### src/rtl/tdm_demux_8ch_if.sv
// tdm_if: serial TDM input and parallel channel outputs of the 8-channel demux
interface tdm_if;
  logic en;
  logic din;
  logic fsync;
  logic [7:0] y;
  logic [2:0] slot;
  logic frame_valid;
  logic locked;
  logic sync_err;
  modport master (output en, din, fsync, input y, slot, frame_valid, locked, sync_err);
  modport slave (input en, din, fsync, output y, slot, frame_valid, locked, sync_err);
endinterface

### src/rtl/tdm_demux_8ch.sv
// tdm_demux_8ch: frame-aligns an 8-slot TDM bit stream and presents the channels in parallel
module tdm_demux_8ch #(
  parameter int MISS_LIMIT = 2
) (
  input logic clk,
  input logic rst,
  tdm_if.slave bus
);
  typedef enum logic {HUNT, LOCK} state_t;
  localparam logic [2:0] MISS_LAST = 3'(MISS_LIMIT - 1);
  state_t state;
  logic [6:0] shadow;
  logic [2:0] miss;
  always_ff @(posedge clk or posedge rst) begin
    if (rst) begin
      state <= HUNT;
      shadow <= '0;
      miss <= '0;
      bus.y <= '0;
      bus.slot <= '0;
      bus.frame_valid <= 1'b0;
      bus.locked <= 1'b0;
      bus.sync_err <= 1'b0;
    end else begin
      bus.frame_valid <= 1'b0;
      bus.sync_err <= 1'b0;
      if (bus.en) begin
        if (state == HUNT) begin
          if (bus.fsync) begin
            shadow[0] <= bus.din;
            bus.slot <= 3'd1;
            miss <= '0;
            state <= LOCK;
            bus.locked <= 1'b1;
          end
        end else if (bus.fsync && bus.slot != 3'd0) begin
          bus.sync_err <= 1'b1;
          shadow[0] <= bus.din;
          bus.slot <= 3'd1;
          miss <= '0;
        end else if (!bus.fsync && bus.slot == 3'd0 && miss == MISS_LAST) begin
          state <= HUNT;
          bus.locked <= 1'b0;
          miss <= '0;
        end else begin
          if (bus.slot == 3'd0) miss <= bus.fsync ? 3'd0 : miss + 3'd1;
          if (bus.slot == 3'd7) begin
            bus.y <= {bus.din, shadow};
            bus.frame_valid <= 1'b1;
          end else begin
            shadow[bus.slot] <= bus.din;
          end
          bus.slot <= bus.slot + 3'd1;
        end
      end
    end
  end
endmodule
### src/flat_wrapper.sv
// flat-port wrapper written by rule: the top's interface ports become plain ports
module tdm_demux_8ch_flat 
#(
  parameter int MISS_LIMIT = 2
)
  (clk, rst, bus_en, bus_din, bus_fsync, bus_y, bus_slot, bus_frame_valid, bus_locked, bus_sync_err);
  tdm_if bus_i ();
  input logic clk;
  input logic rst;
  input wire logic [$bits(bus_i.en)-1:0] bus_en;
  input wire logic [$bits(bus_i.din)-1:0] bus_din;
  input wire logic [$bits(bus_i.fsync)-1:0] bus_fsync;
  output wire logic [$bits(bus_i.y)-1:0] bus_y;
  output wire logic [$bits(bus_i.slot)-1:0] bus_slot;
  output wire logic [$bits(bus_i.frame_valid)-1:0] bus_frame_valid;
  output wire logic [$bits(bus_i.locked)-1:0] bus_locked;
  output wire logic [$bits(bus_i.sync_err)-1:0] bus_sync_err;
  assign bus_i.en = bus_en;
  assign bus_i.din = bus_din;
  assign bus_i.fsync = bus_fsync;
  assign bus_y = bus_i.y;
  assign bus_slot = bus_i.slot;
  assign bus_frame_valid = bus_i.frame_valid;
  assign bus_locked = bus_i.locked;
  assign bus_sync_err = bus_i.sync_err;
  tdm_demux_8ch #(.MISS_LIMIT(MISS_LIMIT)) u_core (.clk(clk), .rst(rst), .bus(bus_i));
endmodule
### config.mk
export PLATFORM = asap7
export DESIGN_NAME = tdm_demux_8ch_flat
export DESIGN_NICKNAME = d
export VERILOG_FILES = /design/src/rtl/tdm_demux_8ch_if.sv /design/src/rtl/tdm_demux_8ch.sv /design/src/flat_wrapper.sv
export SDC_FILE = /design/constraint.sdc
export NUM_CORES = 1
export LEC_CHECK = 0
export BUFFER_PORTS_ARGS = -buffer_cell BUFx3_ASAP7_75t_R
export CAP_MARGIN = 0
export CORE_MARGIN = 1.2
export CORE_UTILIZATION = 45
export CORNER = TC
export CTS_CLUSTER_DIAMETER = 10
export DETAILED_ROUTE_END_ITERATION = 16
export PLACE_DENSITY = 0.77
export SLEW_MARGIN = 40
export SYNTH_ARGS = -nofsm -noshare
export SYNTH_HDL_FRONTEND = slang
export SYNTH_SLANG_ARGS = --single-unit
### constraint.sdc
# times in ps, capacitances in fF
create_clock -name clk -period 470 [get_ports clk]
set_input_delay 47 -clock clk [delete_from_list [all_inputs] [get_ports clk]]
set_output_delay 47 -clock clk [all_outputs]
set_load 2 [all_outputs]
[After elaboration in Yosys (flattened, before gate mapping)]
Cells that the tools add are included.
Cells by class
  add/subtract/negate cells: 2
  eq/ne operators: 7
  bitwise operators: 3
  $lt $le $gt $ge: 2
  reduce and logical (&&, ||, !) cells: 14
  multiplexer cells: 34
Operator list (count)
  3-bit two-way mux: 10
  1-bit two-way mux: 22
  5-bit AND reduction: 2
  4-bit AND reduction: 2
  7-bit bitwise mux: 1
  3-bit by 1-bit adder with 3-bit output, second input constant: 2
  3-bit != test, second input constant: 2
  3-bit AND reduction: 2
  1-bit logical AND: 4
  3-bit by 4-bit less-than comparator with 1-bit output, second input constant: 1
  2-bit != test, second input constant: 2
  4-bit != test, second input constant: 1
  1-bit demux with 3-bit select: 1
  3-bit by 1-bit == test with 1-bit output, second input constant: 1
  3-bit == test, second input constant: 1
  3-bit by 1-bit greater-or-equal comparator with 1-bit output, second input constant: 1
  3-bit zero test: 1
  1-bit inverter: 3
  3-bit nonzero test: 1
  2-bit nonzero test: 1
  1-bit zero test: 1
Storage, ports and cells
  register bits: 25
  output and inout bits: 14
  word-level logic and storage cells: 71
  input port bits: 5

[Depth between registers and ports, before layout]
Gate-level depths: netlist (run 1).
  depth after elaboration: 9
  gate-level depth with buffers: 7
  depth with buffers taken out: 5

[Worst setup path before layout (run 1)]
Ideal clock, no wire load.
  kind: register -> register
  start: reg u_core.state
  end: reg u_core.shadow[4]
  stages on the path, launching flop included: 6
  required time: 462.0 ps
  path buffers: 0
  clock period less this slack: 251.8 ps
  library setup time: 8.0 ps
  setup slack: 218.2 ps
  arrival: 243.8 ps
  path through: DFFASRHQNx1 INVx1 NAND2x1 OR4x1 OR3x1 AND2x2
Between the ends
  cells in the longest elaborated chain, start to end: 1
Ends and longest elaborated chain
  start: declaration: line tdm_demux_8ch.sv:11  | state_t state;
  start signal: assignment: line tdm_demux_8ch.sv:16  | state <= HUNT;
  start signal: assignment: line tdm_demux_8ch.sv:33  | state <= LOCK;
  start signal: assignment: line tdm_demux_8ch.sv:42  | state <= HUNT;
  5-bit AND reduction (no source line)
  end signal: indexed assignment: line tdm_demux_8ch.sv:51  | shadow[bus.slot] <= bus.din;
  end: declaration: line tdm_demux_8ch.sv:12  | logic [6:0] shadow;
No other way between the ends.
A chain may end at the register's enable or synchronous reset.

[Worst setup path after layout (run 1)]
  start: reg u_core.bus.slot[1] (netlist name)
  end: reg u_core.bus.y[4] (netlist name)
Between the ends
  cells in the longest elaborated chain, start to end: 5
  elaborated cells between the ends (all ways): 9
  classes of those cells: 1 x eq/ne; 2 x bitwise; 6 x reduce/logical
Ends and longest elaborated chain
  3-bit zero test: line tdm_demux_8ch.sv:41  | end else if (!bus.fsync && bus.slot == 3'd0 && miss == MISS_LAST) begin
  1-bit logical AND (2 in series): line tdm_demux_8ch.sv:41
  1-bit inverter (no source line)
  5-bit AND reduction (no source line) (*)
Mark *: on every way between the ends. The rest lies on a longest branch, timed or not.

==> flow_summary.yaml, run 1 <==
global_route:
  overflow: 0
  grt_max_degree: 26
  grt_usage_pct: 5.24
  grt_pass1_vias: 1209
  grt_pass1_wl_um: 535
min_path:
  hold_class: "input pin to asynchronous set/reset pin"
critical_path:
  setup.worst_path.end: "u_core.bus.y[4]"
  crit_chain: "OR4x1 > OR3x2 > INVx2 > OA21x2"
  r2r_start: "u_core.bus.slot[1]"
  critPathTopFamily: "flip-flops"
  cp_num_cells: 4
  worstPathMaxFanout: 13
  startpoint_type: "flop"
  regToRegEndpoint: "u_core.bus.y[4]"
  slowest_stage: "DFFASRHQNx1"
  cp-end-kind: "flop"
  slowest_delay_ps: 107
  cp-startpoint: "u_core.bus.slot[1]"
  rr_worst_depth: 4
  crit_buf_inv: 1
  critPathArrivalTime_ps: 319
  worstPathRequired_ps: 504
  worst-setup-path-type: "flop to flop"
  r2r_slack_ps: 185
clock_tree:
  cts_setup_buffers: 0
  cts_tree: "done"
  cts_buffers: 3
  clk_path_buf_depth: 2
  insertion_delay_ps: 49
  hold_buffers: 0
  cts_sinks: 25
  cts_resized: 0
  cts.reportedPaths.clkPinSlew_ps: 40
  clockRootBuffer: "BUFx2"
  htree_levels: 1
die:
  die_w_um: 8.85
  dieArea_um2: 78.4
  ios: 19
  initial_core_util_pct: 47.3
  coreArea_um2: 39.6
  die_y_um: 8.85
  fp-row-count: 23
route:
  wl_m2_um: 119
  wirelength_um: 304
  num_vias: 1277
  drc_errors: 0
  drt_iter0_drc: 7
  drtPass1Iterations: 4
  wl_m4_um: 19
  routed-wl-m3_um: 154
  routedWlPerCell_um: 1.39
  ant_nets: 0
  vias_per_cell: 5.86
placement:
  port-buffer-count: 18
  hpwl_um: 242
  routabilityCongestion: 0.473
timing:
  min_period_ps: 285
  slew_headroom_pct: 66.8
  rsz0062_at_grt: "no"
  slew_viol_final: 0
  worst_pin_slew_ps: 106
  fmax_mhz: 3510
  clock_skew_ps: 4.51
  fin_crit_sh_pct: 60.6
  hold_violations: 0
  tns_ps: 0
  setup_viol: 0
synth:
  ys_warn_count: 1
  ys_types: 23
  synth_top_area_cell: "DFFASRHQNx1"
  yosysTopAreaCellShare_pct: 50.6
  synth-seq-cells: 25
  yosysMostFrequentCell: "DFFASRHQNx1"
  synth_common_cells: "25 x DFFASRHQNx1, 22 x INVx1, 16 x NAND2x1, 16 x OA21x2, 10 x AO21x1"
  syn_inst: 131
  seq_area_frac_synth_pct: 50.6
  yosys-top-cells-area: "DFFASRHQNx1 51%, OA21x2 8.7%, NAND2x1 7.5%"
  async_reset_ff_share_pct: 100
  yosys_most_used_dff: "DFFASRHQNx1"
  mappedNetlistArea_um2: 18.7
  syn_area_per_cell_um2: 0.143
power_and_ir_drop:
  p_leak_nw: 14.4
  ir_drop_uv: 2940
  power_density_nw_per_um2: 11400
cells_and_area:
  post-route-util_pct: 56.7
  synthToLayoutAreaGrowth_pct: 19.7
  nets: 178
  layout-drive-gt1-share_pct: 29.1
  antenna_cells: 0
  fillCellCount: 222
flow_run:
  drv_cap: 0
outcome:
  status: "completed"
==> worst reg2reg max path, stage by stage, from the launching register on <==
cell and delay, ps:
DFFASRHQNx1 107, OR4x1 55, OR3x2 45, INVx2 32
OA21x2 32
==> power by group <==
part	total (mW)	internal (mW)	switching, mW
Clock	0.0268	0.00873	0.0180
Sequential	0.120	0.0969	0.0235
Combinational	0.108	0.0571	0.0513
Total	0.256	0.163	0.0928
==> worst min path at each step <==
| stage | endpoint | slack, ps | startpoint |
|---|---|---|---|
| final | u_core.bus.sync_err | 12 | rst |
| after global routing | u_core.bus.sync_err | 12 | bus_en |
| after CTS | u_core.miss[2] | 12 | rst |
| after detailed placement | u_core.bus.locked | 61 | u_core.bus.locked |
| after global placement | u_core.bus.locked | 59 | u_core.bus.locked |
| after floorplan | u_core.shadow[0] | 58 | bus_din |
==> layout by cell type, fill, tap and decap left out, types with 2 or more instances in the layout <==
master | Yosys | final
OR2x2 | 4 | 4
AND4x1 | 3 | 3
BUFx2 | 2 | 4
AOI21x1 | 2 | 2
AO21x1 | 10 | 10
NOR2x1 | 4 | 4
OR4x1 | 2 | 2
BUFx3 | 0 | 18
OR3x1 | 4 | 4
INVx2 | 1 | 2
OA21x2 | 16 | 16
DFFASRHQNx1 | 25 | 25
OR5x1 | 4 | 4
OAI21x1 | 4 | 4
AND2x2 | 3 | 3
NAND2x1 | 16 | 16
TIEHIx1 | 1 | 25
INVx1 | 22 | 21
==> state kept, by name, indices dropped and copies added, names as in the netlist <==
name	count
u_core.bus.frame_valid	1
u_core.bus.locked	1
u_core.bus.slot	3
u_core.bus.sync_err	1
u_core.bus.y	8
u_core.miss	3
u_core.shadow	7
u_core.state	1
==> kinds of logic (layout without fill, tap and decap cells) <==
kind of cell | after synthesis | count (layout) | synth area share [%]
buf+inv | 28 | 45 | 8.56
compound gates | 34 | 34 | 18.4
other cells | 1 | 25 | 0.233
simple gates | 43 | 43 | 22.3
flops | 25 | 25 | 50.6
==> area by class of cell <==
type | count | area (um2) | area share (%)
multi-input combinational | 77 | 7.61 | 33.9
clock buffer | 4 | 0.292 | 1.30
tap | 46 | 1.34 | 5.98
tie | 25 | 1.09 | 4.88
sequential | 25 | 9.48 | 42.3
timing repair buffer | 18 | 1.57 | 7.02
inverter | 23 | 1.04 | 4.62
==> metrics by stage <==
stage               hold WS [ps]  setup WS (ps)  area [um2]  cells  total power, mW
floorplan                   57.7            218        19.8    155            0.204
global placement            59.5            199        22.1    214            0.229
detailed placement          60.6            194        22.1    214            0.232
CTS                         12.5            187        22.4    218            0.257
global route                12.4            177        22.4    218            0.267
finish                      11.9            185        22.4    218            0.256
==> routing by layer <==
metal,part of all wire [%],GRT usage [%],up-vias
M3,51,10.9,60
M4,6.3,1.59,16
M6,0,0,0
M5,3.6,1.88,0
M7,0,0,-
M1,-,-,485
M2,39,11.0,716
No activity file was read; power rests on OpenSTA's default activity.
==> inputs of run 2 (changes only) <==
- ABC_AREA: not set -> 1
- clock period: 470 -> 290 ps (I/O delays scaled with it)
==> run 2 against run 1 <==
Against the previous run:
- cell count rose by 22%
- sequential share of layout area fell by 6.7 points
- combinational power rose by 44%
- flip-flop and latch count did not move
- maximum frequency rose by 3.7%
- total power rose by 30%
- clock power rose by 62%
- worst hold slack got worse by 9.1 ps
- sequential power rose by 11%
- count of clock-buffer cells in the layout did not move
- largest power group is now combinational cells
==> flow_summary.yaml, run 2 <==
outcome:
  status: "completed"
power_and_ir_drop:
  ir_drop_uv: 2540
  comb_power_share_pct: 46.7
  p_leak_nw: 18.3
  power.share.sequential_pct: 40.2
  pwr-share-clk_pct: 13.1
  p_int_uw: 186
  p_sw_uw: 145
  power_density_nw_per_um2: 12400
  switching_share_pct: 43.9
clock_tree:
  cts_buffers: 3
  insertion_delay_ps: 49
  cts_tree: "done"
  htree_levels: 1
  clockRootBuffer: "BUFx2"
  cts_sinks: 25
  cts_setup_buffers: 0
  clk_path_buf_depth: 2
  cts.reportedPaths.clkPinSlew_ps: 41
route:
  routedWlPerCell_um: 1.20
  wl_m4_um: 22
  drt_iter0_drc: 13
  vias_per_cell: 5.16
  num_vias: 1372
  top_layer: "M5"
  drc_errors: 0
  drtPass1Iterations: 3
  wirelength_um: 318
  routed-wl-m3_um: 161
  wl_m2_um: 130
  ant_nets: 0
placement:
  placed_area_um2: 26.3
  port-buffer-count: 18
  hpwl_um: 263
  routabilityCongestion: 0.491
  place_ws_ps: 17.3
timing:
  tns_ps: 0
  fin_ws_ps: 15.2
  fmax_mhz: 3640
  slew_headroom_pct: 66.2
  hold_violations: 0
  fin_crit_sh_pct: 94.8
  clock_skew_ps: 4.38
  setup_viol: 0
  rsz0062_at_grt: "no"
  min_period_ps: 275
  slew_viol_final: 0
  worst_pin_slew_ps: 108
synth:
  mappedNetlistArea_um2: 22.3
  async_reset_ff_share_pct: 100
  seq_area_frac_synth_pct: 42.5
  ys_types: 22
  syn_inst: 168
  synth_common_cells: "39 x INVx1, 26 x NAND2x1, 25 x DFFASRHQNx1, 19 x OAI21x1, 13 x NOR2x1"
  syn_area_per_cell_um2: 0.133
  yosysTopAreaCellShare_pct: 42.5
  yosysMostFrequentCell: "INVx1"
  synth_top_area_cell: "DFFASRHQNx1"
  ys_warn_count: 1
  yosys-top-cells-area: "DFFASRHQNx1 43%, NAND2x1 10%, OAI21x1 9.9%"
  yosys_most_used_dff: "DFFASRHQNx1"
  synth-seq-cells: 25
cells_and_area:
  final_common_cell: "INVx1"
  nets: 222
  reg_top3: "u_core.bus.y x8, u_core.shadow x7"
  antenna_cells: 0
  layout-drive-gt1-share_pct: 20.8
  largest_reg_flops: 8
  final_cell_mix: "38 x INVx1, 26 x NAND2x1, 25 x DFFASRHQNx1, 25 x TIEHIx1, 24 x BUFx3"
  largest_register: "u_core.bus.y"
  synthToLayoutAreaGrowth_pct: 19.4
  fin_area_um2: 26.6
min_path:
  hold_path_depth: 3
  whs_endpoint: "u_core.state"
  hold_start: "bus_en"
  hold_class: "input pin to flop"
critical_path:
  cp-end-kind: "flop"
  startpoint_type: "flop"
  regToRegEndpoint: "u_core.bus.y[7]"
  worstPathRequired_ps: 320
  crit_chain: "NOR2x2 > NAND3x1 > INVx1 > NAND2x2 > NOR2x1 > AOI21x1"
  rr_worst_depth: 6
  r2r_start: "u_core.bus.slot[0]"
  slowest_delay_ps: 92
  critPathArrivalTime_ps: 305
  worst-setup-path-type: "flop to flop"
  r2r_slack_ps: 15
  slowest_stage: "DFFASRHQNx1"
  worstPathMaxFanout: 17
global_route:
  grt_pass1_wl_um: 570
  overflow: 0
  grt_max_degree: 26
  grt_pass1_vias: 1372
  grt_usage_pct: 4.86
die:
  ios: 19
  fp-row-count: 25
  dieArea_um2: 89.1
  die_w_um: 9.44
  die_y_um: 9.44
  initial_core_util_pct: 47.4
  coreArea_um2: 47.0
flow_run:
  drv_cap: 0
==> run 2: cell count changes in the layout (fill, tap and decap cells not counted), sizes merged, moves of 8 or more <==
cell | before | now
NOR2 | 4 | 14
OA21 | 16 | 4
OAI21 | 4 | 19
NAND2 | 16 | 28
INV | 23 | 41
NAND3 | 1 | 9
==> run 2: worst max-delay path by stage <==
stage / to / slack, ps / cells after the start / start
CTS: u_core.bus.y[7] / 13 / 6 / u_core.bus.slot[0]
global placement: u_core.bus.y[7] / 20 / 6 / u_core.bus.slot[0]
finish: u_core.bus.y[7] / 15 / 6 / u_core.bus.slot[0]
detailed placement: u_core.bus.y[7] / 17 / 6 / u_core.bus.slot[0]
global route: u_core.bus.y[7] / 0.5 / 6 / u_core.bus.slot[0]
floorplan: u_core.bus.y[0] / 41 / 8 / u_core.miss[0]
==> run 2: cell families (layout without fill, tap and decap cells) <==
| family | count (synthesis) | after routing | share of synthesized area [%] |
|---|---|---|---|
| and+or+nand+nor | 61 | 61 | 28.3 |
| buffers and inverters | 46 | 70 | 11.2 |
| AOI/OAI and AO/OA | 34 | 34 | 17.1 |
| DFF | 25 | 25 | 42.5 |
| other | 1 | 25 | 0.196 |
| xor gates and xnor gates | 1 | 1 | 0.719 |
==> run 2: repair_timing <==
item	4_1_cts	5_1_grt
gates resized for setup	0	0
endpoints found under the hold margin	25	0
hold buffers	1	0
endpoints found under the setup margin	0	1
==> run 2: worst max-delay path, delay by kind of cell, from the launching register on <==
| kind | cells | cell delay (ps) |
|---|---|---|
| AOI/OAI and AO/OA | 1 | 16 |
| DFF | 1 | 92 |
| and+or+nand+nor | 4 | 123 |
| buffers and inverters | 1 | 23 |
==> run 2: metrics by stage <==
| stage | total power, mW | std cells | hold WS (ps) | utilization [%] |
|---|---|---|---|---|
| 5_1_grt | 0.347 | 266 | 1.75 | 56.6 |
| 4_1_cts | 0.334 | 266 | 1.36 | 56.6 |
| 6_report | 0.331 | 266 | 2.77 | 56.6 |
| 3_3_place_gp | 0.290 | 261 | 55.8 | 55.8 |
| 2_1_floorplan | 0.267 | 192 | 34.3 | - |
| 3_5_place_dp | 0.292 | 261 | 56.0 | 55.8 |
==> run 2: layout make-up <==
class | count | area (um2)
clock buffers | 4 | 0.292
fillers | 282 | 20.4
inverters | 41 | 1.85
multi-input cells | 96 | 10.3
flip-flops and latches | 25 | 9.48
well taps | 50 | 1.46
tie cells | 25 | 1.09
repair buffers | 25 | 2.17
==> run 2: routing by layer <==
metal / track usage, % / vias up
M1: - / 576
M7: 0 / -
M2: 10.6 / 736
M5: 1.05 / 0
M6: 0 / 0
M4: 1.43 / 9
M3: 10.4 / 51
==> run 2: power groups by stage <==
stage	logic, mW	clock network [mW]	registers [mW]
finish	0.155	0.0435	0.133
global route	0.164	0.0477	0.135
CTS	0.156	0.0448	0.133
detailed placement	0.155	0	0.136
global placement	0.154	0	0.136
floorplan	0.137	0	0.130
==> inputs of run 3 (changes only) <==
- clock period: 290 -> 340 ps (I/O delays scaled with it)
==> run 3 against run 2 <==
Against the previous run:
- sequential share of layout area grew 0.53 points
- clock skew grew 0.53 ps
- setup slack gained 22 ps
- combinational power shrank 23%
- die area is the same
- flip-flop and latch count is the same
- count of clock-buffer cells in the layout is the same
- critical path depth is the same
==> flow_summary.yaml, run 3 (synthesis results as in run 2) <==
placement:
  port-buffer-count: 18
  post-place-cells: 255
  hpwl_um: 253
  placed_area_um2: 25.7
  routabilityCongestion: 0.488
route:
  drtPass1Iterations: 2
  wl_m4_um: 20
  wl_m2_um: 124
  routedWlPerCell_um: 1.18
  wirelength_um: 308
  drt_iter0_drc: 43
  vias_per_cell: 5.10
  routed-wl-m3_um: 154
  num_vias: 1325
  drc_errors: 0
  ant_nets: 0
die:
  dieArea_um2: 89.1
  fp-row-count: 25
  coreArea_um2: 47.0
  die_y_um: 9.44
  initial_core_util_pct: 47.4
  ios: 19
  die_w_um: 9.44
power_and_ir_drop:
  comb_power_share_pct: 41.8
  switching_share_pct: 43.3
  power.share.sequential_pct: 41.6
  ir_drop_uv: 2840
  power_density_nw_per_um2: 10900
  p_sw_uw: 123
  pwr-share-clk_pct: 16.6
  p_leak_nw: 17.7
  p_int_uw: 161
timing:
  clock_skew_ps: 4.92
  fin_crit_sh_pct: 89.1
  worst_pin_slew_ps: 106
  slew_viol_final: 0
  slew_headroom_pct: 66.8
  min_period_ps: 303
  setup_viol: 0
  hold_violations: 0
  fmax_mhz: 3300
  rsz0062_at_grt: "no"
  tns_ps: 0
global_route:
  grt_pass1_wl_um: 551
  grt_max_degree: 26
  grtUsagem3_pct: 9.55
  grt_usage_pct: 4.69
  grt_pass1_vias: 1314
  overflow: 0
  use_m4_pct: 1.43
  use_m2_pct: 10.2
  top_usage_layer: "M2"
cells_and_area:
  final_cell_mix: "38 x INVx1, 26 x NAND2x1, 25 x DFFASRHQNx1, 25 x TIEHIx1, 19 x OAI21x1"
  largest_reg_flops: 8
  layout-drive-gt1-share_pct: 18.6
  antenna_cells: 0
  fin_area_um2: 26.2
  final_common_cell: "INVx1"
  largest_register: "u_core.bus.y"
  post-route-util_pct: 55.8
  reg_top3: "u_core.bus.y x8, u_core.shadow x7"
  nets: 216
  synthToLayoutAreaGrowth_pct: 17.7
  fin_cells: 260
outcome:
  status: "completed"
critical_path:
  cp-startpoint: "u_core.bus.slot[0]"
  worst-setup-path-type: "flop to flop"
  crit_buf_inv: 1
  worstPathRequired_ps: 370
  slowest_stage: "DFFASRHQNx1"
  critPathTopFamily: "simple AND/OR/NAND/NOR gates"
  worstPathMaxFanout: 17
  cp-end-kind: "flop"
  crit_chain: "NOR2x2 > NAND3x1 > INVx1 > NAND2x2 > NOR2x1 > AOI21x1"
  critPathArrivalTime_ps: 333
  startpoint_type: "flop"
  slowest_delay_ps: 103
  r2r_slack_ps: 37
  regToRegEndpoint: "u_core.bus.y[7]"
  r2r_start: "u_core.bus.slot[0]"
  cp_num_cells: 6
  setup.worst_path.end: "u_core.bus.y[7]"
  rr_worst_depth: 6
clock_tree:
  htree_levels: 1
  cts_resized: 0
  cts_buffers: 3
  cts_tree: "done"
  cts_sinks: 25
  clk_path_buf_depth: 2
  cts.reportedPaths.clkPinSlew_ps: 42
  clockRootBuffer: "BUFx2"
  insertion_delay_ps: 50
min_path:
  hold_class: "input pin to flop"
flow_run:
  drv_cap: 0
==> run 3: changes by cell type in the layout (fill, tap and decap cells not counted), sizes merged <==
cell and delta:
BUF -6
==> run 3: power by group through the flow <==
stage / registers, mW / logic (mW) / clock network (mW)
after floorplan: 0.111 / 0.117 / 0
after global placement: 0.120 / 0.118 / 0
after detailed placement: 0.121 / 0.119 / 0
after CTS: 0.119 / 0.120 / 0.0477
after global routing: 0.120 / 0.126 / 0.0503
final: 0.119 / 0.119 / 0.0471
==> run 3: metal layers <==
metal,part of all wire (%),up-vias
M7,0,-
M6,0,0
M5,2.6,0
M2,40,707
M3,50,43
M1,-,564
M4,6.5,11
==> run 3: timing repair <==
item	CTS	global route
hold buffers	1	0
setup buffers	0	0
endpoints found under the hold margin	16	0
==> run 3: final cells by class <==
| class | instances | area, um2 |
|---|---|---|
| tie | 25 | 1.09 |
| clock buffer | 4 | 0.423 |
| timing repair buffer | 19 | 1.65 |
| sequential | 25 | 9.48 |
| multi-input combinational | 96 | 10.3 |
| inverter | 41 | 1.85 |
| fill | 253 | 20.8 |
| tap | 50 | 1.46 |
==> run 3: tightest hold or removal path: stages <==
cell and delay, ps:
BUFx3 18, OAI21x1 11, NOR2x1 10
==> run 3: through the flow <==
| step | setup WS [ps] | hold WS [ps] | total power [mW] |
|---|---|---|---|
| after floorplan | 90.6 | 39.3 | 0.227 |
| after global placement | 45.1 | 55.8 | 0.238 |
| after detailed placement | 41.3 | 56.5 | 0.241 |
| after CTS | 36.6 | 3.41 | 0.286 |
| after global routing | 22.9 | 3.56 | 0.297 |
| final | 37.0 | 2.92 | 0.285 |
==> run 3: how the worst min path moves through the flow <==
stage	start	to	slack, ps	cells after the start
after global routing	bus_fsync	u_core.bus.sync_err	4	3
after CTS	bus_fsync	u_core.bus.sync_err	3	3
final	bus_fsync	u_core.bus.sync_err	3	3
after global placement	u_core.shadow[1]	u_core.bus.y[1]	56	1
after detailed placement	u_core.shadow[3]	u_core.bus.y[3]	57	1
after floorplan	bus_fsync	u_core.bus.sync_err	39	2
